Note: the PDK is modified. The flow below ran on ASAP7 with modified .lib files, in which the cells' delays, pin capacitances and power were randomly rescaled. The results are therefore not those of the original ASAP7. The other PDK files (.lef, .gds, wire RC) are unchanged.

<file path="src/rtl/rom_pkg.sv">
//==============================================================================
// Module  : rom_pkg
// Purpose : Shared definitions for the rom burst reader: default rom geometry
//           and the reader FSM state encoding.
// Ports   : none (package)
// Revision: 1.0 - initial release
//==============================================================================
`default_nettype none

package rom_pkg;

  // Default rom geometry: depth = 2**DEF_ADDR_W words of DEF_DATA_W bits.
  localparam int DEF_ADDR_W = 3;
  localparam int DEF_DATA_W = 4;

  // Reader FSM encoding.
  typedef enum logic [1:0] {
    ST_IDLE  = 2'd0,
    ST_RUN   = 2'd1,
    ST_DRAIN = 2'd2
  } state_t;

endpackage

`default_nettype wire

</file>
<file path="src/rtl/rom_stream_reader.sv">
//==============================================================================
// Module  : rom_stream_reader
// Purpose : Burst address generator and registered output stage for an
//           external combinational rom. A start pulse walks len consecutive
//           addresses from base (modulo 2**ADDR_W) and presents each word on a
//           valid/ready stream with backpressure.
// Ports   :
//   clk        in   1        rising-edge clock
//   rst        in   1        asynchronous active-high reset
//   start      in   1        burst request (sampled in IDLE only)
//   base       in   ADDR_W   first address of the burst
//   len        in   LEN_W    number of words (0 = empty burst)
//   rom_addr   out  ADDR_W   address to the rom
//   rom_data   in   DATA_W   rom word for rom_addr (same cycle)
//   data_out   out  DATA_W   registered rom word
//   data_addr  out  ADDR_W   address data_out came from
//   data_valid out  1        data_out/data_addr valid
//   data_ready in   1        consumer accepts on valid && ready
//   busy       out  1        burst in progress
//   done       out  1        one-cycle pulse at end of burst
// Revision: 1.0 - initial release
//==============================================================================
`default_nettype none

module rom_stream_reader
  import rom_pkg::*;
#(
  parameter int   ADDR_W = DEF_ADDR_W,
  parameter int   DATA_W = DEF_DATA_W,
  localparam int  LEN_W  = ADDR_W + 1
) (
  input  logic              clk,
  input  logic              rst,
  input  logic              start,
  input  logic [ADDR_W-1:0] base,
  input  logic [LEN_W-1:0]  len,
  output logic [ADDR_W-1:0] rom_addr,
  input  logic [DATA_W-1:0] rom_data,
  output logic [DATA_W-1:0] data_out,
  output logic [ADDR_W-1:0] data_addr,
  output logic              data_valid,
  input  logic              data_ready,
  output logic              busy,
  output logic              done
);

  // Registered state
  state_t              r_state;
  logic [ADDR_W-1:0]   r_addr;
  logic [LEN_W-1:0]    r_rem;
  logic [DATA_W-1:0]   r_data;
  logic [ADDR_W-1:0]   r_daddr;
  logic                r_valid;
  logic                r_busy;
  logic                r_done;

  // Next-state values
  state_t              w_state;
  logic [ADDR_W-1:0]   w_addr;
  logic [LEN_W-1:0]    w_rem;
  logic [DATA_W-1:0]   w_data;
  logic [ADDR_W-1:0]   w_daddr;
  logic                w_valid;
  logic                w_busy;
  logic                w_done;

  // The output register may be (re)loaded when empty or when its word is
  // being taken this edge; otherwise the consumer is stalling us.
  logic                w_can_capture;
  logic                w_handshake;

  assign w_can_capture = !r_valid || data_ready;
  assign w_handshake   = r_valid && data_ready;

  always_comb begin
    w_state = r_state;
    w_addr  = r_addr;
    w_rem   = r_rem;
    w_data  = r_data;
    w_daddr = r_daddr;
    w_valid = r_valid;
    w_busy  = r_busy;
    w_done  = 1'b0;

    case (r_state)
      ST_IDLE: begin
        if (start) begin
          if (len != '0) begin
            w_addr  = base;
            w_rem   = len;
            w_busy  = 1'b1;
            w_state = ST_RUN;
          end else begin
            // Empty burst: acknowledge immediately without going busy.
            w_done = 1'b1;
          end
        end
      end

      ST_RUN: begin
        if (w_can_capture) begin
          w_data  = rom_data;
          w_daddr = r_addr;
          w_valid = 1'b1;
          // Natural overflow of the ADDR_W-bit add provides the wrap.
          w_addr  = r_addr + ADDR_W'(1);
          w_rem   = r_rem - LEN_W'(1);
          if (r_rem == LEN_W'(1)) begin
            w_state = ST_DRAIN;
          end
        end
      end

      ST_DRAIN: begin
        // Final word is in the output register; finish once it is taken.
        if (w_handshake) begin
          w_valid = 1'b0;
          w_done  = 1'b1;
          w_busy  = 1'b0;
          w_state = ST_IDLE;
        end
      end

      default: begin
        w_state = ST_IDLE;
        w_valid = 1'b0;
        w_busy  = 1'b0;
      end
    endcase
  end

  always_ff @(posedge clk or posedge rst) begin
    if (rst) begin
      r_state <= ST_IDLE;
      r_addr  <= '0;
      r_rem   <= '0;
      r_data  <= '0;
      r_daddr <= '0;
      r_valid <= 1'b0;
      r_busy  <= 1'b0;
      r_done  <= 1'b0;
    end else begin
      r_state <= w_state;
      r_addr  <= w_addr;
      r_rem   <= w_rem;
      r_data  <= w_data;
      r_daddr <= w_daddr;
      r_valid <= w_valid;
      r_busy  <= w_busy;
      r_done  <= w_done;
    end
  end

  assign rom_addr   = r_addr;
  assign data_out   = r_data;
  assign data_addr  = r_daddr;
  assign data_valid = r_valid;
  assign busy       = r_busy;
  assign done       = r_done;

endmodule

`default_nettype wire

</file>
<file path="config.mk">
export PLATFORM = asap7
export DESIGN_NAME = rom_stream_reader
export DESIGN_NICKNAME = d
export VERILOG_FILES = /design/src/rtl/rom_pkg.sv /design/src/rtl/rom_stream_reader.sv
export SDC_FILE = /design/constraint.sdc
export NUM_CORES = 1
export LEC_CHECK = 0
export BC_NLDM_LIB_FILES = /design/modified/asap7sc7p5t_AO_RVT_FF_nldm_211120.lib /design/modified/asap7sc7p5t_INVBUF_RVT_FF_nldm_220122.lib /design/modified/asap7sc7p5t_OA_RVT_FF_nldm_211120.lib /design/modified/asap7sc7p5t_SIMPLE_RVT_FF_nldm_211120.lib /design/modified/asap7sc7p5t_SEQ_RVT_FF_nldm_220123.lib
export BUFFER_PORTS_ARGS = -buffer_cell BUFx4_ASAP7_75t_R
export CAP_MARGIN = 5
export CELL_PAD_IN_SITES_DETAIL_PLACEMENT = 1
export CELL_PAD_IN_SITES_GLOBAL_PLACEMENT = 1
export CORE_MARGIN = 1.5
export CORE_UTILIZATION = 38
export CORNER = BC
export CTS_CLUSTER_DIAMETER = 40
export DETAILED_ROUTE_END_ITERATION = 7
export PLACE_DENSITY_LB_ADDON = 0.3
export SETUP_SLACK_MARGIN = 5.0
export SYNTH_ARGS = -nofsm -noshare
export SYNTH_HDL_FRONTEND = slang
export SYNTH_SLANG_ARGS = --single-unit
</file>
<file path="constraint.sdc">
# times in ps, capacitances in fF
create_clock -name clk -period 299 [get_ports clk]
set_input_delay 44.85 -clock clk [delete_from_list [all_inputs] [get_ports clk]]
set_output_delay 44.85 -clock clk [all_outputs]
set_load 10 [all_outputs]
</file>
<file path="asap7_excerpts/config.mk">
# From asap7/config.mk (excerpt)
# A value set with ?= is a default, which the design's own settings replace.
export DONT_USE_CELLS          = *x1p*_ASAP7* *xp*_ASAP7*
export DONT_USE_CELLS          += SDF* ICG*
export IO_PLACER_H             ?= M4
export IO_PLACER_V             ?= M5
export MIN_ROUTING_LAYER       ?= M2
export MIN_CLK_ROUTING_LAYER   ?= M4
export MAX_ROUTING_LAYER       ?= M7
</file>
<file path="asap7_excerpts/tech.lef">
# From asap7/lef/asap7_tech_1x_201209.lef (excerpt)
LAYER M1
  TYPE ROUTING ;
  DIRECTION VERTICAL ;
  PITCH 0.036 ;
  WIDTH 0.018 ;
END M1
LAYER M2
  TYPE ROUTING ;
  DIRECTION HORIZONTAL ;
  WIDTH 0.018 ;
  PITCH 0.045 0.036 ;
END M2
LAYER M3
  TYPE ROUTING ;
  DIRECTION VERTICAL ;
  PITCH 0.036 ;
  WIDTH 0.018 ;
END M3
LAYER M4
  TYPE ROUTING ;
  DIRECTION HORIZONTAL ;
  PITCH 0.048 ;
  WIDTH 0.024 ;
END M4
LAYER M5
  TYPE ROUTING ;
  DIRECTION VERTICAL ;
  PITCH 0.048 ;
  WIDTH 0.024 ;
END M5
LAYER M6
  TYPE ROUTING ;
  DIRECTION HORIZONTAL ;
  PITCH 0.064 ;
  WIDTH 0.032 ;
END M6
LAYER M7
  TYPE ROUTING ;
  DIRECTION VERTICAL ;
  PITCH 0.064 ;
  WIDTH 0.032 ;
  TYPE ROUTING ;
  DIRECTION VERTICAL ;
END M7
# From asap7/lef/asap7sc7p5t_28_R_1x_220121a.lef (excerpt)
SITE asap7sc7p5t
  CLASS CORE ;
  SIZE 0.054 BY 0.270 ;
END asap7sc7p5t
</file>
<file path="asap7_excerpts/setRC.tcl">
# From asap7/setRC.tcl (excerpt)
# kohm/um and fF/um, for estimates until the routed wires are extracted.
set_layer_rc -layer M2 -resistance 4.62311E-02 -capacitance 1.84542E-01
set_layer_rc -layer M3 -resistance 3.63251E-02 -capacitance 1.53955E-01
set_layer_rc -layer M4 -resistance 2.03083E-02 -capacitance 1.89434E-01
set_layer_rc -layer M5 -resistance 1.93005E-02 -capacitance 1.71593E-01
set_layer_rc -layer M6 -resistance 1.18619E-02 -capacitance 1.76146E-01
set_layer_rc -layer M7 -resistance 1.25311E-02 -capacitance 1.47030E-01
set_wire_rc -signal -resistance 3.23151E-02 -capacitance 1.73323E-01
set_wire_rc -clock -resistance 5.13971E-02 -capacitance 1.44549E-01
</file>
<file path="asap7_excerpts/modified/cells.lib">
/* modified .lib (not the original values) */
/* Excerpt of the modified library that the flow read. Cells: for some kinds of gate, the type with
   the most total area after synthesis of run 1. It also covers part of the worst setup path after
   synthesis of run 1. Some of that path's arcs have their delay table, with only the index points
   near the path's slews and loads. Of an arc's conditions, only those that set its delay on the
   path are kept. The other tables are samples, cut to their first index points. Units and nominal
   conditions, the same in each file, are given once. Everything else is left out. */
/* /design/modified/asap7sc7p5t_AO_RVT_FF_nldm_211120.lib (modified) */
library (asap7sc7p5t_AO_RVT_FF_nldm_211120) {
  delay_model : table_lookup;
  capacitive_load_unit (1,ff);
  leakage_power_unit : "1pW";
  time_unit : "1ps";
  voltage_unit : "1V";
  input_threshold_pct_fall : 50;
  input_threshold_pct_rise : 50;
  nom_voltage : 0.77;
  output_threshold_pct_fall : 50;
  output_threshold_pct_rise : 50;
  slew_lower_threshold_pct_fall : 10;
  slew_lower_threshold_pct_rise : 10;
  slew_upper_threshold_pct_fall : 90;
  slew_upper_threshold_pct_rise : 90;
  lu_table_template (delay_template_7x7_x1) {
    variable_1 : input_net_transition;
    variable_2 : total_output_net_capacitance;
  }
  cell (AO21x1_ASAP7_75t_R) {
    area : 0.08748;
    leakage_power () {
      value : 63.1516;
    }
    pin (Y) {
      direction : output;
      function : "(A1 * A2) + (B)";
      timing () {
        related_pin : "B";
        timing_sense : positive_unate;
        timing_type : combinational;
        when : "(!A1 * A2)";
        cell_rise (delay_template_7x7_x1) {
          index_1 ("20, 40, 80");
          index_2 ("0.72, 1.44");
          values ( \
            "26.6508, 30.7577", \
            "32.0783, 36.2031", \
            "38.8257, 43.1204" \
          );
        }
      }
    }
    pin (A1) {
      direction : input;
      capacitance : 0.930012;
    }
    pin (A2) {
      direction : input;
      capacitance : 0.951259;
    }
    pin (B) {
      direction : input;
      capacitance : 0.951694;
    }
  }
  cell (AO22x2_ASAP7_75t_R) {
    area : 0.1458;
    pin (Y) {
      direction : output;
      function : "(A1 * A2) + (B1 * B2)";
      timing () {
        related_pin : "B1";
        timing_sense : positive_unate;
        timing_type : combinational;
        when : "(!A1 * A2 * B2)";
        cell_rise (delay_template_7x7_x1) {
          index_1 ("5, 10, 20");
          index_2 ("1.44, 2.88");
          values ( \
            "30.1698, 35.2303", \
            "31.9363, 36.986", \
            "35.3312, 40.3959" \
          );
        }
      }
    }
    pin (A1) {
      direction : input;
      capacitance : 0.859056;
    }
    pin (A2) {
      direction : input;
      capacitance : 0.933664;
    }
    pin (B1) {
      direction : input;
      capacitance : 0.914071;
    }
    pin (B2) {
      direction : input;
      capacitance : 0.973149;
    }
  }
}
/* /design/modified/asap7sc7p5t_INVBUF_RVT_FF_nldm_220122.lib (modified) */
library (asap7sc7p5t_INVBUF_RVT_FF_nldm_211120) {
  lu_table_template (delay_template_7x7_x1) {
    variable_1 : input_net_transition;
    variable_2 : total_output_net_capacitance;
  }
  power_lut_template (power_template_7x7_x1) {
    variable_1 : input_transition_time;
    variable_2 : total_output_net_capacitance;
  }
  cell (BUFx6f_ASAP7_75t_R) {
    area : 0.1458;
    leakage_power () {
      value : 117.419;
    }
    pin (Y) {
      direction : output;
      function : "A";
      timing () {
        related_pin : "A";
        timing_sense : positive_unate;
        timing_type : combinational;
        cell_rise (delay_template_7x7_x1) {
          index_1 ("5, 10");
          index_2 ("2.88, 5.76");
          values ( \
            "16.6576, 19.1887", \
            "19.0052, 21.5235" \
          );
        }
      }
    }
    pin (A) {
      direction : input;
      capacitance : 1.82643;
    }
  }
  cell (INVx1_ASAP7_75t_R) {
    area : 0.04374;
    leakage_power () {
      value : 16.6343;
    }
    pin (Y) {
      direction : output;
      function : "!A";
      timing () {
        related_pin : "A";
        timing_sense : negative_unate;
        timing_type : combinational;
        cell_rise (delay_template_7x7_x1) {
          index_1 ("40, 80");
          index_2 ("5.76, 11.52");
          values ( \
            "57.8503, 86.7145", \
            "77.8742, 112.821" \
          );
        }
      }
      internal_power () {
        related_pin : "A";
        rise_power (power_template_7x7_x1) {
          index_1 ("5, 10");
          index_2 ("0.72, 1.44");
          values ( \
            "0.140503, 0.144705", \
            "0.13528, 0.137809" \
          );
        }
      }
    }
    pin (A) {
      direction : input;
      capacitance : 0.881994;
    }
  }
}
/* /design/modified/asap7sc7p5t_OA_RVT_FF_nldm_211120.lib (modified) */
library (asap7sc7p5t_OA_RVT_FF_nldm_211120) {
  lu_table_template (delay_template_7x7_x1) {
    variable_1 : input_net_transition;
    variable_2 : total_output_net_capacitance;
  }
  power_lut_template (power_template_7x7_x1) {
    variable_1 : input_transition_time;
    variable_2 : total_output_net_capacitance;
  }
  cell (OA21x2_ASAP7_75t_R) {
    area : 0.10206;
    leakage_power () {
      value : 46.1733;
    }
    pin (Y) {
      direction : output;
      function : "(A1 * B) + (A2 * B)";
      timing () {
        related_pin : "A1";
        timing_sense : positive_unate;
        timing_type : combinational;
        cell_rise (delay_template_7x7_x1) {
          index_1 ("5, 10, 20");
          index_2 ("1.44, 2.88, 5.76");
          values ( \
            "26.8262, 31.1666, 38.6014", \
            "29.3328, 33.6743, 41.1033", \
            "34.1387, 38.4355, 45.8493" \
          );
        }
      }
      internal_power () {
        related_pin : "B";
        when : "(!A1 * A2)";
        rise_power (power_template_7x7_x1) {
          index_1 ("5, 10");
          index_2 ("1.44, 2.88");
          values ( \
            "0.168036, 0.175812", \
            "0.16347, 0.17073" \
          );
        }
      }
    }
    pin (A1) {
      direction : input;
      capacitance : 0.797681;
    }
    pin (A2) {
      direction : input;
      capacitance : 0.836552;
    }
    pin (B) {
      direction : input;
      capacitance : 0.820854;
    }
  }
}
/* /design/modified/asap7sc7p5t_SIMPLE_RVT_FF_nldm_211120.lib (modified) */
library (asap7sc7p5t_SIMPLE_RVT_FF_nldm_250407) {
  lu_table_template (delay_template_7x7) {
    variable_1 : input_net_transition;
    variable_2 : total_output_net_capacitance;
  }
  cell (AND3x1_ASAP7_75t_R) {
    area : 0.08748;
    cell_leakage_power : 27.7274;
    leakage_power () {
      value : 27.7274;
    }
    pin (Y) {
      direction : output;
      function : "(A * B * C)";
    }
    pin (A) {
      direction : input;
      capacitance : 0.960383;
    }
    pin (B) {
      direction : input;
      capacitance : 0.900297;
    }
    pin (C) {
      direction : input;
      capacitance : 0.948763;
    }
  }
  cell (AND4x2_ASAP7_75t_R) {
    area : 0.11664;
    pin (Y) {
      direction : output;
      function : "(A * B * C * D)";
      timing () {
        related_pin : "B";
        timing_sense : positive_unate;
        timing_type : combinational;
        cell_rise (delay_template_7x7) {
          index_1 ("80, 160");
          index_2 ("1.44, 2.88");
          values ( \
            "61.3763, 66.8835", \
            "75.1705, 80.8961" \
          );
        }
      }
    }
    pin (A) {
      direction : input;
      capacitance : 0.965567;
    }
    pin (B) {
      direction : input;
      capacitance : 0.902054;
    }
    pin (C) {
      direction : input;
      capacitance : 0.898709;
    }
    pin (D) {
      direction : input;
      capacitance : 0.924774;
    }
  }
  cell (NAND2x1_ASAP7_75t_R) {
    area : 0.08748;
    cell_leakage_power : 48.9253;
    leakage_power () {
      value : 48.9253;
    }
    pin (Y) {
      direction : output;
      function : "(!A) + (!B)";
      timing () {
        related_pin : "A";
        timing_sense : negative_unate;
        timing_type : combinational;
        cell_rise (delay_template_7x7) {
          index_1 ("5, 10, 20");
          index_2 ("0.72, 1.44, 2.88");
          values ( \
            "15.1997, 19.1241, 26.7526", \
            "18.4122, 22.3601, 30.0405", \
            "24.0968, 28.7942, 36.7774" \
          );
        }
      }
    }
    pin (A) {
      direction : input;
      capacitance : 1.18688;
    }
    pin (B) {
      direction : input;
      capacitance : 1.1886;
    }
  }
  cell (NOR2x1_ASAP7_75t_R) {
    area : 0.08748;
    cell_leakage_power : 36.6983;
    leakage_power () {
      value : 36.6983;
    }
    pin (Y) {
      direction : output;
      function : "(!A * !B)";
      timing () {
        related_pin : "A";
        timing_sense : negative_unate;
        timing_type : combinational;
        cell_rise (delay_template_7x7) {
          index_1 ("5, 10");
          index_2 ("0.72, 1.44, 2.88");
          values ( \
            "11.189, 14.3042, 20.3972", \
            "13.1988, 16.4134, 22.5369" \
          );
        }
      }
    }
    pin (A) {
      direction : input;
      capacitance : 1.38359;
    }
    pin (B) {
      direction : input;
      capacitance : 1.40232;
    }
  }
  cell (OR2x2_ASAP7_75t_R) {
    area : 0.08748;
    cell_leakage_power : 85.4392;
    leakage_power () {
      value : 85.4392;
    }
    pin (Y) {
      direction : output;
      function : "(A) + (B)";
      timing () {
        related_pin : "A";
        timing_sense : positive_unate;
        timing_type : combinational;
        cell_rise (delay_template_7x7) {
          index_1 ("5, 10");
          index_2 ("1.44, 2.88");
          values ( \
            "17.7118, 20.6324", \
            "19.6471, 22.5601" \
          );
        }
      }
    }
    pin (A) {
      direction : input;
      capacitance : 0.803767;
    }
    pin (B) {
      direction : input;
      capacitance : 0.800859;
    }
  }
  cell (TIEHIx1_ASAP7_75t_R) {
    area : 0.04374;
    cell_leakage_power : 0.743768;
    leakage_power () {
      value : 0.743768;
    }
    pin (H) {
      direction : output;
      function : "1";
    }
  }
  cell (XNOR2x2_ASAP7_75t_R) {
    area : 0.16038;
    cell_leakage_power : 72.5516;
    leakage_power () {
      value : 72.5516;
    }
    pin (Y) {
      direction : output;
      function : "(A * B) + (!A * !B)";
      timing () {
        related_pin : "A";
        timing_sense : non_unate;
        timing_type : combinational;
        cell_rise (delay_template_7x7) {
          index_1 ("5, 10, 20");
          index_2 ("1.44, 2.88, 5.76");
          values ( \
            "27.1632, 30.1335, 35.4663", \
            "28.6768, 31.6542, 36.9816", \
            "31.3259, 34.2995, 39.6406" \
          );
        }
      }
    }
    pin (A) {
      direction : input;
      capacitance : 1.32033;
    }
    pin (B) {
      direction : input;
      capacitance : 1.23749;
    }
  }
}
/* /design/modified/asap7sc7p5t_SEQ_RVT_FF_nldm_220123.lib (modified) */
library (asap7sc7p5t_SEQ_RVT_FF_nldm_220123) {
  lu_table_template (delay_template_7x7) {
    variable_1 : input_net_transition;
    variable_2 : total_output_net_capacitance;
  }
  power_lut_template (passive_power_template_7x1) {
    variable_1 : input_transition_time;
  }
  cell (DFFASRHQNx1_ASAP7_75t_R) {
    area : 0.37908;
    leakage_power () {
      value : 152.537;
    }
    pin (QN) {
      direction : output;
      function : "IQN";
      timing () {
        related_pin : "CLK";
        timing_sense : non_unate;
        timing_type : rising_edge;
        cell_fall (delay_template_7x7) {
          index_1 ("5, 10");
          index_2 ("2.88, 5.76, 11.52");
          values ( \
            "60.316, 72.743, 92.7842", \
            "62.2999, 74.7231, 94.7635" \
          );
        }
      }
    }
    pin (CLK) {
      direction : input;
      capacitance : 0.518247;
      internal_power () {
        when : "(!D * !RESETN * !SETN * !QN)";
        rise_power (passive_power_template_7x1) {
          index_1 ("5, 10");
          values ( \
            "0.331155, 0.326363" \
          );
        }
      }
    }
    pin (D) {
      direction : input;
      capacitance : 0.642132;
    }
    pin (RESETN) {
      direction : input;
      capacitance : 0.826996;
    }
    pin (SETN) {
      direction : input;
      capacitance : 1.19939;
    }
    ff (IQN,IQNN) {
      clear : "!SETN";
      clocked_on : "CLK";
      next_state : "!D";
      preset : "!RESETN";
    }
  }
}
</file>
The following results are with the modified .lib, not the original.
* Use of the excerpt's cells after synthesis of run 1 *
instances and area
  library cell      number  area (µm²)
  DFFASRHQNx1       19      7.203
  OA21x2            11      1.123
  INVx1             21      0.919
  AND3x1            7       0.612
  AO21x1            5       0.437
  OR2x2             5       0.437
  NOR2x1            4       0.350
  BUFx6f            2       0.292
  NAND2x1           3       0.262
  AND4x2            2       0.233
  XNOR2x2           1       0.160
  AO22x2            1       0.146
  TIEHIx1           1       0.044
  other types (19)  28      3.222
  all cells         110     15.440

* Slew, load and delay along the worst setup path after synthesis of run 1 *
No wires, ideal clock.

launch
  path kind = register -> register
  clock arrival at the launching flip-flop = 0.0 ps

arc by arc
  library cell  pins       edges         slew at the input (ps)  fanout  output load (fF)  arc delay (ps)
  DFFASRHQNx1   CLK to QN  rise to fall  0.0                     5       5.32              68.9
  INVx1         A to Y     fall to rise  49.5                    2       10.90             89.7
  AND4x2        B to Y     rise to rise  135.0                   1       0.94              68.9
  AO21x1        B to Y     rise to rise  20.6                    1       0.91              27.9
  AO22x2        B1 to Y    rise to rise  19.0                    1       0.64              32.2

end of the path
  arrival = 287.6 ps
  data required time = 278.9 ps
  slack = -8.7 ps

The following results are with the modified .lib, not the original.
==> results of run 1 <==
flip-flops by register name, indices dropped and copies added, names as in the netlist:
signal / count
r_state: 2
data_valid: 1
data_addr: 3
r_rem: 4
data_out: 4
rom_addr: 3
busy: 1
done: 1
stage by stage:
stage / cell area [µm²] / power [mW] / worst slack, ps
after detailed placement: 21.0 / 0.611 / -4.50
after floorplan: 16.2 / 0.525 / 3.95
after CTS: 21.4 / 0.663 / 2.08
after global placement: 21.0 / 0.606 / -3.87
final: 21.4 / 0.659 / 2.99
after global routing: 21.4 / 0.680 / -2.57
power breakdown:
group          switching (mW)  total [mW]  internal, mW
clock                  0.0343      0.0506        0.0162
sequential             0.0527       0.208         0.155
combinational           0.259       0.400         0.142
total                   0.346       0.659         0.313
synthesized netlist by cell type:
library cell,n
AND2x2,4
AND3x1,7
AND3x2,1
AND4x2,2
AND5x1,1
AO21x1,5
AO22x1,1
AO22x2,1
AO32x2,1
AOI21x1,3
AOI22x1,2
BUFx3,1
BUFx5,1
BUFx6f,2
DFFASRHQNx1,19
INVx1,21
INVx3,1
NAND2x1,3
NAND2x2,1
NAND3x1,1
NOR2x1,4
OA211x2,1
OA21x2,11
OAI21x1,1
OAI22x1,2
OR2x2,5
OR3x1,3
OR4x1,1
OR4x2,1
TIEHIx1,1
XNOR2x2,1
XOR2x2,1
cell type report:
class / count / area, µm²
Clock buffer: 4 / 0.335
Fill cell: 298 / 17.9
Inverter: 22 / 1.01
Multi-Input combinational cell: 64 / 6.71
Sequential cell: 19 / 7.20
Tap cell: 46 / 1.34
Tie cell: 19 / 0.831
Timing Repair Buffer: 40 / 3.95
worst paths after layout:
kind                             from  cells past startpoint  slack [ps]           to
max                        r_state[0]                      4           3     r_rem[1]
min                           base[2]                      3          26  rom_addr[2]
max reg2reg                r_state[0]                      4           3     r_rem[1]
min reg2reg                  r_rem[2]                      1          62     r_rem[2]
max in group asynchronous         rst                      2         211   r_state[0]
min in group asynchronous         rst                      2          51  data_out[2]
critical path, cell delays in order (launching register included):
cell         delay [ps]
DFFASRHQNx1          79
AND3x2               41
AO32x2               71
OA211x2              68
AOI21x1              23
cell usage in the layout, fill, tap and decap left out, drive strengths merged:
cell type,instances
AND2,4
AND3,8
AND4,2
AND5,1
AO21,5
AO22,2
AO32,1
AOI21,3
AOI22,2
BUF,44
DFFASRHQN,19
INV,22
NAND2,4
NAND3,1
NOR2,4
OA21,11
OA211,1
OAI21,1
OAI22,2
OR2,5
OR3,3
OR4,2
TIEHI,19
XNOR2,1
XOR2,1
timing repair:
action,CTS,global route
setup buffers,1,0
endpoints found under the setup margin,5,4
pin swaps,0,2
cell families after synthesis:
family          share of synthesized area
simple gates                        0.211
compound gates                      0.203
buf+inv                            0.0963
flops                               0.466
xor+xnor                           0.0208
other cells                       0.00283
routing by layer:
layer,up-vias,global-route usage
M3,54,0.104
M6,0,0
M7,-,0
M5,0,0.0246
M4,21,0.0182
M1,459,-
M2,657,0.111
==> results.json, run 1 <==
{
  "vias": 1191,
  "p_leak_nw": 6.89,
  "postCtsHoldBufs": 0,
  "end_kind": "flip-flop",
  "max-vdd-ir-drop_mv": 5.76,
  "hold_viol": 0,
  "period_needed_ps": 296,
  "nets": 184,
  "areaGrowthSynthToFinish_pct": 38.4,
  "setup_viol": 0,
  "crit_fanout": 6,
  "h-tree-depth": 1,
  "die_area_um2": 87.9,
  "first_global_vias": 1227,
  "first_iter_violations": 17,
  "fin_tns_setup_ps": 0,
  "grt_pass1_wl_um": 587,
  "fmax_mhz": 3380,
  "clkTransAtPathRegs_ps": 40,
  "ys_types": 32,
  "place_inst": 209,
  "dr.pass1.iters": 2,
  "num_rows": 23,
  "criticalPathCategory": "flip-flop to flip-flop",
  "yosysTopAreaCell": "DFFASRHQNx1",
  "final_util": 0.545,
  "routed_wl_um": 350,
  "hold_class": "primary input to flip-flop",
  "period_share": 0.990,
  "diodes": 0,
  "status": "completed",
  "ys_ff_latch": 19,
  "crit_required_ps": 341,
  "drv_cap": 0,
  "rsz0062_at_grt": "yes",
  "clk_latency_ps": 56,
  "drt-m2-wl_um": 133,
  "wl_m3_um": 177,
  "grt_overflow_total": 0,
  "start_util": 0.394,
  "wl_m4_um": 22,
  "worst-slew-pin-transition_ps": 230,
  "core_um2": 39.2,
  "place_congestion": 0.477,
  "fin_hold_ws_ps": 25.7,
  "drive_gt1_frac": 0.452,
  "die_h_um": 9.37,
  "cts_resized": 0,
  "syn_avg_cell_area_um2": 0.140,
  "syn_inst": 110,
  "dieWidth_um": 9.37,
  "worstPathArrival_ps": 338,
  "highest_layer": "M5",
  "postRouteAntennaNets": 0,
  "drv_slew": 0,
  "synth.cell_area_um2": 15.4,
  "drc": 0,
  "vias_per_cell": 5.57,
  "grt_max_degree": 20,
  "finClkSkew_ps": 4.30,
  "fin_cells": 214,
  "numCtsBuffers": 3,
  "start_kind": "flip-flop",
  "cts_buffer_depth": 2,
  "grt_usage": 0.0527,
  "synthTopCellsByArea": "DFFASRHQNx1, OA21x2, INVx1, AND3x1, AO21x1",
  "dp_hpwl_um": 281,
  "cts_tree": "done",
  "cts-root-buf": "BUFx2",
  "routedWlPerCell_um": 1.64,
  "cts_num_sinks": 19,
  "ys_seq_area_frac": 0.466,
  "io_buffers": 27,
  "p_per_area_nw_per_um2": 30800,
  "synth_top_area_share": 0.466,
  "ys_warn_count": 1,
  "io_pins": 28,
  "relSlewSlack": 0.280
}
No activity file was read; power rests on OpenSTA's default activity.
==> inputs of run 2 (changes only) <==
--- a/config.mk
+++ b/config.mk
@@ -10,7 +10,7 @@
 export CAP_MARGIN = 5
 export CELL_PAD_IN_SITES_DETAIL_PLACEMENT = 1
 export CELL_PAD_IN_SITES_GLOBAL_PLACEMENT = 1
-export CORE_MARGIN = 1.5
+export CORE_MARGIN = 2
 export CORE_UTILIZATION = 38
 export CORNER = BC
 export CTS_CLUSTER_DIAMETER = 40
==> constraint.sdc (replaced) <==
# times in ps, capacitances in fF
create_clock -name clk -period 299 [get_ports clk]
set_input_delay 14.95 -clock clk [delete_from_list [all_inputs] [get_ports clk]]
set_output_delay 14.95 -clock clk [all_outputs]
set_load 10 [all_outputs]
The following results are with the modified .lib, not the original.
==> results.json, run 2 (synthesized netlist as in run 1, its figures left out) <==
{
  "status": "completed",
  "period_share": 0.978,
  "max-vdd-ir-drop_mv": 5.87,
  "dp_hpwl_um": 287,
  "place_inst": 207,
  "rsz0062_at_grt": "yes",
  "criticalPathCategory": "flip-flop to flip-flop",
  "crit_required_ps": 336,
  "fin_area_um2": 21.4,
  "setup_viol": 0,
  "dieWidth_um": 10.4,
  "routedWlPerCell_um": 1.65,
  "cts-root-buf": "BUFx2",
  "start_util": 0.394,
  "fmax_mhz": 3420,
  "core_um2": 39.2,
  "drv_cap": 0,
  "cts_buffer_depth": 2,
  "clkTransAtPathRegs_ps": 39,
  "grt_usage": 0.0426,
  "final_util": 0.547,
  "nets": 186,
  "fin_tns_setup_ps": 0,
  "fin_hold_ws_ps": 2.27,
  "first_global_vias": 1239,
  "h-tree-depth": 1,
  "combPwrFrac": 0.610,
  "crit_fanout": 5,
  "final_cell_mix": "BUFx4, INVx1, DFFASRHQNx1, TIEHIx1, BUFx3",
  "diodes": 0,
  "p_int_mw": 0.314,
  "grt_max_degree": 20,
  "finClkSkew_ps": 3.85,
  "swShare": 0.523,
  "end_kind": "flip-flop",
  "first_iter_violations": 18,
  "placed_cell_area_um2": 20.7,
  "worstPathArrival_ps": 329,
  "slowest_delay_ps": 79,
  "worst-slew-pin-transition_ps": 222,
  "die_area_um2": 108,
  "hold_viol": 0,
  "vias_per_cell": 5.41,
  "grt_pass1_wl_um": 604,
  "drc": 0,
  "fin_cells": 216,
  "areaGrowthSynthToFinish_pct": 38.9,
  "hold_class": "primary input to flip-flop",
  "numCtsBuffers": 3,
  "drv_slew": 0,
  "start_kind": "flip-flop",
  "p_per_area_nw_per_um2": 30700,
  "sequentialPowerShare": 0.315,
  "clk_latency_ps": 55,
  "routed_wl_um": 356,
  "crit_slowest_cell": "DFFASRHQNx1",
  "dr.pass1.iters": 2,
  "io_buffers": 27,
  "io_pins": 28,
  "drive_gt1_frac": 0.459,
  "num_rows": 23,
  "period_needed_ps": 292,
  "grt_overflow_total": 0,
  "p_leak_nw": 6.83,
  "pwr-share-clk": 0.075,
  "layout_commonest_cell": "BUFx4",
  "relSlewSlack": 0.307,
  "postRouteAntennaNets": 0,
  "vias": 1169,
  "place_congestion": 0.504,
  "cts_num_sinks": 19,
  "path_cells": "AND3x2 -> AO32x2 -> BUFx3 -> OA21x2 -> AOI22x1",
  "die_h_um": 10.4,
  "p_sw_mw": 0.344,
  "cts_tree": "done"
}
run 2: changes by cell type in the layout (fill, tap and decap cells not counted), sizes merged:
cell  previous run  this run
BUF             44        46
run 2: layout make-up:
type | count | area (µm²)
multi-input cells | 64 | 6.71
inverters | 22 | 1.01
repair buffers | 42 | 4.02
well taps | 46 | 1.34
fillers | 307 | 17.8
tie cells | 19 | 0.831
flip-flops and latches | 19 | 7.20
clock buffers | 4 | 0.335
run 2: path summary, 6_finish.rpt:
kind / startpoint / endpoint / slack (ps) / cells after the start
max: r_state[0] / r_rem[3] / 7 / 5
min: rom_data[1] / data_out[1] / 2 / 3
max reg2reg: r_state[0] / r_rem[3] / 7 / 5
min reg2reg: data_addr[0] / data_addr[0] / 63 / 1
max in group asynchronous: rst / r_rem[1] / 243 / 2
min in group asynchronous: rst / data_out[1] / 20 / 2
run 2: layer usage:
layer,GRT usage,wire (µm),vias up
M1,-,-,463
M2,0.0828,132,643
M3,0.0834,174,47
M4,0.0229,33,16
M5,0.0194,16,0
M6,0,0,0
M7,0,0,-
run 2: worst max-delay path, delay by kind of cell (launching register included):
| family | cells | cell delay [ps] |
|---|---|---|
| compound gates | 3 | 119 |
| simple gates | 1 | 39 |
| buf+inv | 1 | 37 |
| flops | 1 | 79 |
run 2: power groups by stage:
stage	Clock (mW)	Combinational, mW	Sequential (mW)
after floorplan	0	0.322	0.203
final	0.0493	0.401	0.207
after CTS	0.0504	0.402	0.208
after global routing	0.0521	0.418	0.211
after global placement	0	0.393	0.211
after detailed placement	0	0.397	0.212
run 2: what timing repair did:
item | in CTS | in global routing
hold buffers | 2 | 1
cloned | 0 | 0
setup endpoints to repair | 2 | 4
pin swaps | 2 | 3
gates resized for setup | 0 | 0
setup buffers | 1 | 1
endpoints found under the hold margin | 2 | 1
run 2: per-stage QoR:
stage | setup WS [ps] | total power [mW]
2_1_floorplan | 3.95 | 0.525
3_3_place_gp | 7.42 | 0.604
3_5_place_dp | 3.16 | 0.609
4_1_cts | 4.68 | 0.661
5_1_grt | -2.09 | 0.681
6_report | 6.60 | 0.658
==> inputs of run 3 (changes only) <==
--- a/config.mk
+++ b/config.mk
@@ -13,6 +13,7 @@
 export CORE_MARGIN = 2
 export CORE_UTILIZATION = 38
 export CORNER = BC
+export CTS_BUF_LIST = BUFx16f_ASAP7_75t_R
 export CTS_CLUSTER_DIAMETER = 40
 export DETAILED_ROUTE_END_ITERATION = 7
 export PLACE_DENSITY_LB_ADDON = 0.3
The following results are with the modified .lib, not the original.
==> results.json, run 3 (synthesized netlist as in run 1, its figures left out) <==
{
  "first_global_vias": 1216,
  "dpl_worst_slack_ps": 3.16,
  "grt_overflow_total": 0,
  "worstPathArrival_ps": 319,
  "io_pins": 28,
  "p_leak_nw": 7.10,
  "relSlewSlack": 0.304,
  "busiest_layer": "M2",
  "startpoint": "r_state[0]",
  "cts_resized": 0,
  "rrSetupSlack_ps": 5,
  "areaGrowthSynthToFinish_pct": 41.4,
  "crit_fanout": 5,
  "place_inst": 207,
  "first_iter_violations": 13,
  "placed_cell_area_um2": 20.7,
  "r2r-end": "r_rem[3]",
  "end_kind": "flip-flop",
  "diodes": 0,
  "drv_cap": 0,
  "cts_tree": "done",
  "cts_num_sinks": 19,
  "num_rows": 23,
  "grt_usage": 0.0421,
  "fillers": 304,
  "core_um2": 39.2,
  "die_h_um": 10.4,
  "fin_area_um2": 21.8,
  "hold_viol": 0,
  "hold_class": "primary input to flip-flop",
  "place_congestion": 0.504,
  "fin_hold_ws_ps": 13.5,
  "routedWlPerCell_um": 1.66,
  "nets": 182,
  "crit_path_end": "r_rem[3]",
  "routed_wl_um": 351,
  "worst-slew-pin-transition_ps": 223,
  "crit_required_ps": 323,
  "grt_max_degree": 20,
  "rr_worst_depth": 5,
  "status": "completed",
  "layout_commonest_cell": "BUFx4",
  "setup_viol": 0,
  "postRouteAntennaNets": 0,
  "cts-root-buf": "BUFx16f",
  "period_share": 0.984,
  "final_cell_mix": "BUFx4, INVx1, DFFASRHQNx1, TIEHIx1",
  "die_area_um2": 108,
  "period_needed_ps": 294,
  "dr.pass1.iters": 2,
  "grt.m2_usage": 0.0828,
  "drv_slew": 0,
  "criticalPathCategory": "flip-flop to flip-flop",
  "fmax_mhz": 3400,
  "vias_per_cell": 5.42,
  "vias": 1148,
  "dieWidth_um": 10.4,
  "fin_tns_setup_ps": 0,
  "cts_buffer_depth": 2,
  "gr-usage-m4": 0.0236,
  "drive_gt1_frac": 0.446,
  "p_per_area_nw_per_um2": 33000,
  "m3_usage": 0.0814,
  "r2r-start": "r_state[0]",
  "drc": 0,
  "start_kind": "flip-flop",
  "fin_cells": 212,
  "finClkSkew_ps": 2.13,
  "clkTransAtPathRegs_ps": 12,
  "io_buffers": 27,
  "clk_latency_ps": 45,
  "worst_slack_ps": 4.84,
  "dp_hpwl_um": 287,
  "numCtsBuffers": 3,
  "h-tree-depth": 1,
  "start_util": 0.394,
  "grt_pass1_wl_um": 596,
  "rsz0062_at_grt": "yes",
  "max-vdd-ir-drop_mv": 7.13
}
## run 3: cell types whose count changed in the layout (fill, tap and decap cells not counted), sizes merged
cell  previous run  this run
BUF             46        41
INV             22        23
## run 3: through the flow
stage | total power, mW | util
2_1_floorplan | 0.525 | -
3_3_place_gp | 0.604 | 0.528
3_5_place_dp | 0.609 | 0.528
4_1_cts | 0.723 | 0.554
5_1_grt | 0.744 | 0.556
6_report | 0.721 | 0.556
## run 3: report_power, final
part / leakage, nW / total [mW] / internal (mW) / switching [mW]
sequential: 1.82 / 0.209 / 0.156 / 0.0532
combinational: 4.82 / 0.398 / 0.141 / 0.257
clock: 0.457 / 0.114 / 0.0693 / 0.0447
## run 3: routing by layer
layer  share of wire  wire length [µm]
M5             0.043                15
M4             0.088                31
M7                 0                 0
M3              0.49               172
M2              0.37               131
M6                 0                 0
## run 3: worst min-delay path by stage
stage                              to    start  slack (ps)  cells past startpoint
final                     rom_addr[2]  base[2]          14                      3
after global routing      rom_addr[2]  base[2]          14                      3
after CTS                 rom_addr[2]  base[2]          13                      3
after detailed placement  rom_addr[2]  base[2]          63                      3
after global placement    rom_addr[2]  base[2]          63                      3
after floorplan              r_rem[2]   len[2]          32                      2
## run 3: timing repair
item / in CTS / in global routing
hold buffers: 0 / 0
setup endpoints to repair: 2 / 3
pin swaps: 2 / 3
setup buffers: 0 / 1
## run 3: area by class of cell
type                       instances  area (µm²)  share of cell area
tap                               46        1.34              0.0615
multi-input combinational         64        6.71               0.307
clock buffer                       3       0.962              0.0441
inverter                          22        1.01              0.0461
sequential                        19        7.20               0.330
timing repair buffer              38        3.72               0.170
clock inverter                     1      0.0583             0.00267
tie                               19       0.831              0.0381
## run 3: worst max-delay path, stage by stage, from the launching register on
cell	delay [ps]
DFFASRHQNx1	75
AND3x2	40
AO32x2	67
BUFx3	37
OA21x2	29
AOI22x1	22
